--- src/rtl/mac_pkg.sv ---
// Shared types and width helpers for the MAC accumulator slice.
package mac_pkg;

  typedef enum logic [1:0] {
    IDLE  = 2'd0,
    ACCUM = 2'd1,
    DONE  = 2'd2
  } state_t;

  // Accumulator is the full product width plus guard bits for headroom.
  function automatic int acc_width(input int n, input int g);
    return 2 * n + g;
  endfunction

endpackage

--- src/rtl/mac_accumulator_if.sv ---
// Handshake bundle between the product source, the accumulator and the result consumer.
interface mac_accumulator_if
  import mac_pkg::*;
#(
  parameter int N     = 64,
  parameter int G     = 8,
  parameter int CNT_W = 16
);
  localparam int ACC_W = acc_width(N, G);

  logic               start;
  logic [CNT_W-1:0]   len;
  logic               in_valid;
  logic               in_ready;
  logic [2*N-1:0]     in_prod;
  logic               out_valid;
  logic               out_ready;
  logic [ACC_W-1:0]   out_acc;
  logic               busy;
  logic               ovf;

  modport master (
    output start, len, in_valid, in_prod, out_ready,
    input  in_ready, out_valid, out_acc, busy, ovf
  );

  modport slave (
    input  start, len, in_valid, in_prod, out_ready,
    output in_ready, out_valid, out_acc, busy, ovf
  );

endinterface

--- src/rtl/sat_adder.sv ---
// Combinational W-bit signed add with overflow flag; zero latency, no backpressure.
// Build option MAC_ACCUMULATOR_SATURATE_EN clamps on overflow instead of wrapping.
module sat_adder #(
  parameter int W = 136
) (
  input  logic [W-1:0] a,
  input  logic [W-1:0] b,
  output logic [W-1:0] sum,
  output logic         ovf
);

  logic [W-1:0] raw;

  assign raw = a + b;
  // Overflow only possible when both operands share a sign and the result flips it.
  assign ovf = (a[W-1] == b[W-1]) && (raw[W-1] != a[W-1]);

`ifdef MAC_ACCUMULATOR_SATURATE_EN
  localparam logic [W-1:0] SAT_MAX = {1'b0, {(W-1){1'b1}}};
  localparam logic [W-1:0] SAT_MIN = {1'b1, {(W-1){1'b0}}};

  assign sum = ovf ? (a[W-1] ? SAT_MIN : SAT_MAX) : raw;
`else
  assign sum = raw;
`endif

endmodule

--- src/rtl/mac_accumulator.sv ---
// Sums a programmed count of signed products; result valid 1 cycle after last accept, held until out_ready.
// Products only accepted in ACCUM; MAC_ACCUMULATOR_SATURATE_EN selects clamping instead of wrap.
module mac_accumulator
  import mac_pkg::*;
#(
  parameter int N     = 64,
  parameter int G     = 8,
  parameter int CNT_W = 16
) (
  input logic              clk,
  input logic              rst_n,
  mac_accumulator_if.slave bus
);

  localparam int ACC_W = acc_width(N, G);

  state_t             state;
  state_t             state_nxt;
  logic [ACC_W-1:0]   acc;
  logic [ACC_W-1:0]   add_sum;
  logic [ACC_W-1:0]   prod_ext;
  logic [CNT_W-1:0]   remaining;
  logic               ovf_q;
  logic               add_ovf;
  logic               in_ready_c;
  logic               out_valid_c;
  logic               busy_c;
  logic               in_hs;

  assign prod_ext = {{G{bus.in_prod[2*N-1]}}, bus.in_prod};
  assign in_hs    = bus.in_valid & in_ready_c;

  sat_adder #(.W(ACC_W)) u_add (
    .a   (acc),
    .b   (prod_ext),
    .sum (add_sum),
    .ovf (add_ovf)
  );

  always_ff @(posedge clk) begin
    if (!rst_n) begin
      state <= IDLE;
    end else begin
      state <= state_nxt;
    end
  end

  always_comb begin
    state_nxt   = state;
    in_ready_c  = 1'b0;
    out_valid_c = 1'b0;
    busy_c      = 1'b0;
    case (state)
      IDLE: begin
        if (bus.start) begin
          state_nxt = (bus.len != '0) ? ACCUM : DONE;
        end
      end
      ACCUM: begin
        in_ready_c = 1'b1;
        busy_c     = 1'b1;
        if (in_hs && (remaining == CNT_W'(1))) begin
          state_nxt = DONE;
        end
      end
      DONE: begin
        out_valid_c = 1'b1;
        busy_c      = 1'b1;
        if (bus.out_ready) begin
          state_nxt = IDLE;
        end
      end
      default: state_nxt = IDLE;
    endcase
  end

  // Datapath: a new start clears the sum and the sticky overflow flag.
  always_ff @(posedge clk) begin
    if (!rst_n) begin
      acc       <= '0;
      remaining <= '0;
      ovf_q     <= 1'b0;
    end else begin
      case (state)
        IDLE: begin
          if (bus.start) begin
            acc       <= '0;
            ovf_q     <= 1'b0;
            remaining <= bus.len;
          end
        end
        ACCUM: begin
          if (in_hs) begin
            acc       <= add_sum;
            remaining <= remaining - CNT_W'(1);
            ovf_q     <= ovf_q | add_ovf;
          end
        end
        default: ;
      endcase
    end
  end

  assign bus.in_ready  = in_ready_c;
  assign bus.out_valid = out_valid_c;
  assign bus.busy      = busy_c;
  assign bus.out_acc   = acc;
  assign bus.ovf       = ovf_q;

endmodule

--- src/flat_wrapper.sv ---
// flat-port wrapper written by rule: the top's interface ports become plain ports
module mac_accumulator_flat import mac_pkg::*;
#(
  parameter int N     = 64,
  parameter int G     = 8,
  parameter int CNT_W = 16
)
  (clk, rst_n, bus_start, bus_len, bus_in_valid, bus_in_prod, bus_out_ready, bus_in_ready, bus_out_valid, bus_out_acc, bus_busy, bus_ovf);
  mac_accumulator_if #(.N(N), .G(G), .CNT_W(CNT_W)) bus_i ();
  input logic clk;
  input logic rst_n;
  input wire logic [$bits(bus_i.start)-1:0] bus_start;
  input wire logic [$bits(bus_i.len)-1:0] bus_len;
  input wire logic [$bits(bus_i.in_valid)-1:0] bus_in_valid;
  input wire logic [$bits(bus_i.in_prod)-1:0] bus_in_prod;
  input wire logic [$bits(bus_i.out_ready)-1:0] bus_out_ready;
  output wire logic [$bits(bus_i.in_ready)-1:0] bus_in_ready;
  output wire logic [$bits(bus_i.out_valid)-1:0] bus_out_valid;
  output wire logic [$bits(bus_i.out_acc)-1:0] bus_out_acc;
  output wire logic [$bits(bus_i.busy)-1:0] bus_busy;
  output wire logic [$bits(bus_i.ovf)-1:0] bus_ovf;
  assign bus_i.start = bus_start;
  assign bus_i.len = bus_len;
  assign bus_i.in_valid = bus_in_valid;
  assign bus_i.in_prod = bus_in_prod;
  assign bus_i.out_ready = bus_out_ready;
  assign bus_in_ready = bus_i.in_ready;
  assign bus_out_valid = bus_i.out_valid;
  assign bus_out_acc = bus_i.out_acc;
  assign bus_busy = bus_i.busy;
  assign bus_ovf = bus_i.ovf;
  mac_accumulator #(.N(N), .G(G), .CNT_W(CNT_W)) u_core (.clk(clk), .rst_n(rst_n), .bus(bus_i));
endmodule
--- config.mk ---
export PLATFORM = ihp-sg13g2
export DESIGN_NAME = mac_accumulator_flat
export DESIGN_NICKNAME = d
export VERILOG_FILES = /design/src/rtl/mac_pkg.sv /design/src/rtl/mac_accumulator_if.sv /design/src/rtl/sat_adder.sv /design/src/rtl/mac_accumulator.sv /design/src/flat_wrapper.sv
export SDC_FILE = /design/constraint.sdc
export NUM_CORES = 1
export LEC_CHECK = 0
export BUFFER_PORTS_ARGS = -buffer_cell sg13g2_buf_2
export CAP_MARGIN = 40
export CORE_MARGIN = 20
export CORE_UTILIZATION = 61
export DETAILED_ROUTE_END_ITERATION = 10
export HOLD_SLACK_MARGIN = 0.06
export PLACE_DENSITY = 0.87
export SYNTH_ARGS = -nofsm -noshare
export SYNTH_HDL_FRONTEND = slang
export SYNTH_SLANG_ARGS = --single-unit
--- constraint.sdc ---
create_clock -name clk -period 2.9 [get_ports clk]
set_input_delay 0.29 -clock clk [delete_from_list [all_inputs] [get_ports clk]]
set_output_delay 0.29 -clock clk [all_outputs]
set_load 0.1 [all_outputs]
==> results of run 1 <==
layout by cell type, fill, tap and decap left out, types with 11 or more instances in the layout:
| master | n |
|---|---|
| nor2b_1 | 39 |
| a22oi_1 | 129 |
| xnor2_1 | 130 |
| nor4_1 | 29 |
| nand3_1 | 53 |
| buf_16 | 16 |
| nor3_1 | 64 |
| or3_1 | 15 |
| a221oi_1 | 47 |
| and4_1 | 11 |
| a21oi_2 | 14 |
| nand2_1 | 261 |
| buf_1 | 223 |
| buf_8 | 33 |
| and3_1 | 19 |
| dfrbpq_1 | 140 |
| inv_1 | 97 |
| or4_1 | 12 |
| nor2_1 | 381 |
| o21ai_1 | 345 |
| tiehi | 155 |
| dfrbpq_2 | 15 |
| xor2_1 | 115 |
| or2_1 | 54 |
| a21o_1 | 83 |
| nand3b_1 | 38 |
| nand2b_1 | 45 |
| and2_1 | 75 |
| nand4_1 | 33 |
| mux2_1 | 12 |
| a21oi_1 | 194 |
| buf_2 | 297 |
cell usage after synthesis:
master    number
nor2_1       385
o21ai_1      345
buf_1        284
nand2_1      261
a21oi_1      198
dfrbpq_1     155
xnor2_1      130
a22oi_1      129
xor2_1       115
inv_1         92
a21o_1        83
buf_2         79
and2_1        75
nor3_1        65
or2_1         54
nand3_1       53
a221oi_1      47
nand2b_1      45
nor2b_1       40
nand3b_1      38
nand4_1       33
nor4_1        32
and3_1        20
buf_4         15
or3_1         15
mux2_1        12
or4_1         12
and4_1        11
a21oi_2       10
nor4_2         6
buf_8          3
nor2_2         3
nor2b_2        2
nor3_2         2
a21o_2         1
and3_2         1
mux4_1         1
tiehi          1
power groups by stage:
stage	combinational [mW]	sequential [mW]	clock, mW
6_report	1.87	3.17	2.48
3_3_place_gp	1.75	3.18	0
2_1_floorplan	1.18	3.40	0
4_1_cts	1.82	3.16	2.50
5_1_grt	2.02	3.18	2.61
3_5_place_dp	1.81	3.19	0
registers in the layout, indices dropped and copies added (netlist names):
register	flops
u_core.state	2
u_core.bus.out_acc	136
u_core.remaining	16
u_core.bus.ovf	1
worst min-delay path by stage:
stage | slack (ns) | start | to | cells after the start
after floorplan | 0.28 | u_core.remaining[12]$_SDFFE_PN0P_ | u_core.remaining[12]$_SDFFE_PN0P_ | 2
after global placement | 0.28 | u_core.bus.ovf$_SDFFE_PN0P_ | u_core.bus.ovf$_SDFFE_PN0P_ | 2
after detailed placement | 0.28 | u_core.bus.ovf$_SDFFE_PN0P_ | u_core.bus.ovf$_SDFFE_PN0P_ | 2
after CTS | 0.11 | bus_out_ready | u_core.state[1]$_SDFFE_PN0P_ | 3
after global routing | 0.09 | rst_n | u_core.state[0]$_SDFFE_PN0P_ | 2
final | 0.13 | rst_n | u_core.state[0]$_SDFFE_PN0P_ | 2
worst max-delay path, delay by kind of cell (launching register included):
kind | cells | cell delay, ns
buffers and inverters | 3 | 0.36
AO/OA/AOI/OAI | 10 | 1.33
multiplexers | 1 | 0.17
AND/OR/NAND/NOR | 4 | 0.46
XOR/XNOR | 1 | 0.11
flip-flops | 1 | 0.24
timing repair:
action | in CTS | in global routing
gates resized for setup | 1 | 30
pin swaps | 0 | 49
setup endpoints to repair | 2 | 34
setup buffers | 0 | 42
gates cloned | 0 | 0
kinds of logic (layout without fill, tap and decap cells):
logic type             after synthesis  count (layout)  share of synthesized area, %
AND/OR/NAND/NOR                   1153            1153                          29.9
flip-flops                         155             155                          22.9
multiplexers                        13              13                         0.773
other                                1             155                        0.0219
XOR/XNOR                           245             245                          10.7
buffers and inverters              473             671                          10.8
AO/OA/AOI/OAI                      813             813                          24.8
layout make-up:
| cell class | count | area (um^2) | share of cell area [%] |
|---|---|---|---|
| Clock inverter | 5 | 27.2 | 0.0732 |
| Multi-Input combinational cell | 2224 | 22000 | 59.2 |
| Timing Repair Buffer | 525 | 4390 | 11.8 |
| Inverter | 92 | 501 | 1.35 |
| Clock buffer | 49 | 1500 | 4.05 |
| Tie cell | 155 | 1120 | 3.03 |
| Sequential cell | 155 | 7620 | 20.5 |
through the flow:
step / setup slack (ns) / power (mW) / util, % / hold slack, ns
4_1_cts: 0.00968 / 7.48 / 69.6 / 0.106
3_5_place_dp: -0.147 / 5.00 / 66.7 / 0.280
3_3_place_gp: 0.00203 / 4.94 / 66.7 / 0.276
6_report: 0.116 / 7.53 / 70.4 / 0.132
2_1_floorplan: 0.0779 / 4.59 / - / 0.281
5_1_grt: -0.0611 / 7.82 / 70.4 / 0.0914
routing by layer:
layer	routed length (um)	GRT usage (%)	vias to the layer above
Metal1	-	-	10279
Metal2	40300	35.4	9572
Metal3	37800	23.1	1280
Metal4	8320	1.46	26
Metal5	338	0.135	-
==> run_results.csv, run 1 <==
group,metric,value,unit
power_and_ir_drop,switching_share,29.6,%
placement,dp_cells,3109,
drt,routed_wl,86800,um
power_and_ir_drop,power_frac_clock,33.0,%
timing,slew_violations,0,
final_layout,area_growth,12.3,%
cts,cts_buffers,49,
critical_path,reg2reg_depth,19,
timing,fmax,359,MHz
global_route,grt_start_max_net_pins,17,
critical_path,reg2reg_to,"u_core.bus.out_acc[87]$_SDFFE_PN0P_",
critical_path,cp_slowest_cell,"a221oi_1",
global_route,grt_use_total,14.7,%
die,die_w,273,um
cts,clock-sinks,155,
final_layout,final_net_count,3351,
die,initial_utilization,62.7,%
power_and_ir_drop,ir_worst_vdd,5.94,mV
global_route,antenna_found_initial,0,
die,rows,60,
run_status,status,"finished, violations left",
die,die_area,74500,um^2
synth,synth_top_area_share,22.9,%
drt,wl_per_cell,27.1,um
synth,synthCells,2853,
placement,dpl_cell_area,35200,um^2
drt,vias,21157,
timing,rsz0062_at_grt,"true",
power_and_ir_drop,powerDensity,202,nW/um^2
drt,first_pass_iters,5,
synth,synth_top_area_cell,"dfrbpq_1",
die,tap-cell-count,0,
power_and_ir_drop,p_seq_share,42.1,%
timing,min_period,2.78,ns
critical_path,arrival,3.03,ns
synth,synth_area_per_cell,11.6,um^2
drt,drt-initial-drc-count,1812,
timing,fin_crit_sh,96.0,%
timing,hold_violations,0,
drt,drcViolationCount,0,
global_route,grt_pass1_wl,131000,um
final_layout,final_cell_count_no_fill,3205,
synth,yosysSeqAreaShare,22.9,%
drt,vias_per_cell,6.60,
run_status,violations,"fanout limit",
global_route,overflow,0,
timing,maxSlewHeadroom,76.6,%
power_and_ir_drop,leakagePower,1180,nW
cts,worst_setup_hold_path_clk_slew,0.03,ns
cts,ctsHoldBuffers,0,
cts,clock_path_buffers,3,
timing,tns,0,ns
timing,skew,0.0114,ns
critical_path,cp-end-kind,"flip-flop",
power_and_ir_drop,p_int,5.30,mW
final_layout,final_area,37200,um^2
cts,cts_max_level,5,
min_path,min_path_type,"in2reg",
timing,setup_violations,0,
critical_path,max_stage_delay,0.27,ns
die,core_area,52800,um^2
critical_path,critPathKind,"reg2reg",
final_layout,drive_above_1_share,12.6,%
die,die_h,273,um
power_and_ir_drop,p_switching,2.23,mW
synth,ys_ff_latch,155,
placement,dp_hpwl,70300,um
critical_path,cp_max_fo,7,
placement,port_buffers,288,
die,io_pins,289,
critical_path,crit_end,"u_core.bus.out_acc[87]$_SDFFE_PN0P_",
global_route,grt_pass1_vias,19535,
final_layout,n_antenna_cell,0,
drt,ant_nets,0,
critical_path,ff2ff_setup_slack,0.12,ns
synth,synth_area_leaders,"dfrbpq_1 23%, o21ai_1 9.5%, nor2_1 8.4%",
cts,root_buffer,"buf_8",
critical_path,startpoint_type,"flip-flop",
synth,yosysWarnings,1,
cts,cts_tree,"built",
power_and_ir_drop,comb_power_share,24.9,%
final_layout,fill_cells,2704,
synth,syn_area,33100,um^2
placement,place.gp.congestion,0.560,
run,drv_cap,0,
critical_path,cp_data_required_time,3.15,ns
critical_path,path_cells,"buf_1 > nand2_1 > a21oi_1 > a221oi_1 > o21ai_1 > a221oi_1 > nand4_1 > nand4_1 > buf_4 > a21oi_2 > o21ai_1 > buf_1 > nand3b_1 > a221oi_1 > o21ai_1 > a21oi_1 > xnor2_1 > mux2_1 > a21oi_1",
critical_path,critPathLaunch,"u_core.bus.out_acc[24]$_SDFFE_PN0P_",
synth,synth.distinct_cells,38,
critical_path,timing.rr.start,"u_core.bus.out_acc[24]$_SDFFE_PN0P_",
timing,tightest_slew,0.587,ns
cts,clk_latency,0.38,ns
timing,drv_fanout,1,
Note: power is estimated with default switching activity, not from simulation.
==> inputs of run 2 (changes only) <==
Settings changed: ABC_AREA set to 1, CORE_UTILIZATION 61 to 60.
==> run_results.csv, run 2 <==
group,metric,value,unit
cts,ctsHoldBuffers,0,
final_layout,layout_common_cells,"497 x a21oi_1, 453 x nor2_1, 424 x inv_1",
die,die_h,258,um
cts,clock_path_buffers,3,
cts,root_buffer,"buf_8",
timing,skew,0.0100,ns
synth,ys_top_cells_by_count,"520 x a21oi_1, 454 x nor2_1, 421 x inv_1",
placement,place.gp.congestion,0.584,
critical_path,cp_max_fo,4,
synth,syn_area,28600,um^2
run_status,violations,"fanout limit, setup timing",
synth,synth_top_area_cell,"dfrbpq_1",
cts,cts_buffers,49,
timing,fin_ws,-0.353,ns
cts,cts_tree,"built",
drt,wl_metal3,33700,um
final_layout,multi_input_area,18100,um^2
drt,routed_wl,83800,um
power_and_ir_drop,leakagePower,895,nW
placement,dp_hpwl,62900,um
final_layout,n_antenna_cell,0,
critical_path,arrival,3.50,ns
final_layout,largest_reg_flops,136,
critical_path,max_stage_delay,0.19,ns
cts,clock-sinks,155,
die,initial_utilization,60.9,%
cts,worst_setup_hold_path_clk_slew,0.03,ns
critical_path,cp_num_buf_inv,3,
global_route,grt_use_total,16.1,%
global_route,grt_pass1_vias,19948,
final_layout,drive_above_1_share,17.2,%
synth,synth_area_per_cell,10.6,um^2
die,die_w,258,um
timing,drv_fanout,1,
min_path,min_path_type,"in2reg",
final_layout,regArea,7600,um^2
run_status,status,"finished, violations left",
critical_path,cp-end-kind,"flip-flop",
timing,fmax,307,MHz
die,tap-cell-count,0,
timing,hold_violations,0,
final_layout,fill_cells,2238,
synth,synth_top_area_share,26.6,%
timing,slew_violations,0,
global_route,antenna_found_initial,0,
synth,synthCells,2708,
placement,port_buffers,288,
synth,synth.most_common_cell,"a21oi_1",
timing,tightest_slew,0.379,ns
drt,drt-initial-drc-count,1791,
global_route,grt_pass1_wl,128000,um
die,rows,57,
synth,synth.distinct_cells,33,
timing,fin_crit_sh,112,%
synth,yosysSeqAreaShare,26.6,%
drt,first_pass_iters,5,
final_layout,final_common_cell,"a21oi_1",
die,die_area,66700,um^2
final_layout,area_growth,26.4,%
synth,synth_area_leaders,"dfrbpq_1 27%, a21oi_1 17%, nor2_1 12%",
die,io_pins,289,
timing,setup_violations,55,
timing,maxSlewHeadroom,84.9,%
critical_path,cp_data_required_time,3.15,ns
critical_path,cp_slowest_cell,"dfrbpq_2",
timing,holdWs,0.120,ns
critical_path,startpoint_type,"flip-flop",
drt,wl_metal2,38400,um
critical_path,cp_top_family,"simple AND/OR/NAND/NOR gates",
timing,rsz0062_at_grt,"true",
timing,tns,-10.90,ns
global_route,overflow,0,
cts,clk_latency,0.38,ns
global_route,grt_start_max_net_pins,17,
synth,yosysWarnings,1,
power_and_ir_drop,ir_worst_vdd,7.52,mV
critical_path,critPathKind,"reg2reg",
drt,drcViolationCount,0,
critical_path,crit_top_cell,"nand2_2",
power_and_ir_drop,powerDensity,268,nW/um^2
cts,cts_max_level,5,
drt,wl_per_cell,24.1,um
drt,vias,21300,
drt,wl_metal4,11600,um
die,core_area,47000,um^2
drt,vias_per_cell,6.12,
drt,ant_nets,0,
synth,ys_ff_latch,155,
synth,synth_ff_type,"dfrbpq_1",
final_layout,final_net_count,3625,
run,drv_cap,0,
timing,min_period,3.25,ns
[run 2: cell count changes after synthesis, moves of 128 or more]
cell     change
a21oi_1    +322
a22oi_1    -128
buf_1      -225
inv_1      +329
nand2_2    +153
o21ai_1    -154
xnor2_1    -129
[run 2: logic make-up (layout without fill, tap and decap cells)]
kind of cell	after synthesis	in the layout	synth area share [%]
buffers and inverters	497	1116	10.9
other	1	155	0.0254
DFF	155	155	26.6
xor gates and xnor gates	13	13	0.660
AOI/OAI and AO/OA	769	769	25.2
and+or+nand+nor	1273	1273	36.7
[run 2: final timing paths]
check,start,end,slack [ns],depth (start not counted)
hold / removal,rst_n,u_core.remaining[10]$_SDFFE_PN0P_,0.12,3
setup reg to reg,u_core.bus.out_acc[1]$_SDFFE_PN0P_,u_core.bus.ovf$_SDFFE_PN0P_,-0.35,42
hold reg to reg,u_core.bus.ovf$_SDFFE_PN0P_,u_core.bus.ovf$_SDFFE_PN0P_,0.30,2
setup / recovery,u_core.bus.out_acc[1]$_SDFFE_PN0P_,u_core.bus.ovf$_SDFFE_PN0P_,-0.35,42
[run 2: worst reg2reg max path: cells and delay by family (launching register included)]
| family | cells | stage delay [ns] |
|---|---|---|
| AO/OA/AOI/OAI | 3 | 0.23 |
| XOR/XNOR | 1 | 0.18 |
| buffers and inverters | 3 | 0.26 |
| flip-flops | 1 | 0.19 |
| AND/OR/NAND/NOR | 35 | 2.28 |
[run 2: layer usage]
metal / up-vias / global-route usage (%) / part of all wire [%]
Metal5: - / 0 / 0.18
Metal2: 9418 / 39.6 / 46
Metal1: 10174 / - / -
Metal4: 36 / 4.00 / 14
Metal3: 1672 / 23.0 / 40
[run 2: area by class of cell]
cell class / count / area share (%)
Clock inverter: 5 / 0.0754
Multi-Input combinational cell: 2055 / 50.1
Tie cell: 155 / 3.11
Sequential cell: 155 / 21.0
Inverter: 423 / 6.41
Timing Repair Buffer: 637 / 15.1
Clock buffer: 51 / 4.20
[run 2: what timing repair did]
item                                   CTS  global route
setup endpoints to repair               30            81
endpoints found under the hold margin    0             0
setup buffers                          219            62
pin swaps                               11            62
gates resized for setup                 14            94
[run 2: stage by stage]
stage / setup slack (ns) / cells / power [mW] / area, um^2 / utilization (%)
final: -0.353 / 3481 / 9.68 / 36100 / 76.9
after detailed placement: -0.252 / 3248 / 6.87 / 32800 / 69.8
after floorplan: -0.0334 / 2862 / 6.03 / 29700 / -
after CTS: -0.0361 / 3522 / 9.47 / 35900 / 76.6
after global placement: -0.103 / 3248 / 6.77 / 32800 / 69.8
after global routing: -0.574 / 3481 / 10.1 / 36100 / 76.9
[run 2: power by group]
part	internal, mW	total, mW	switching, mW
logic	1.01	3.68	2.67
registers	3.33	3.53	0.204
clock network	1.65	2.47	0.818
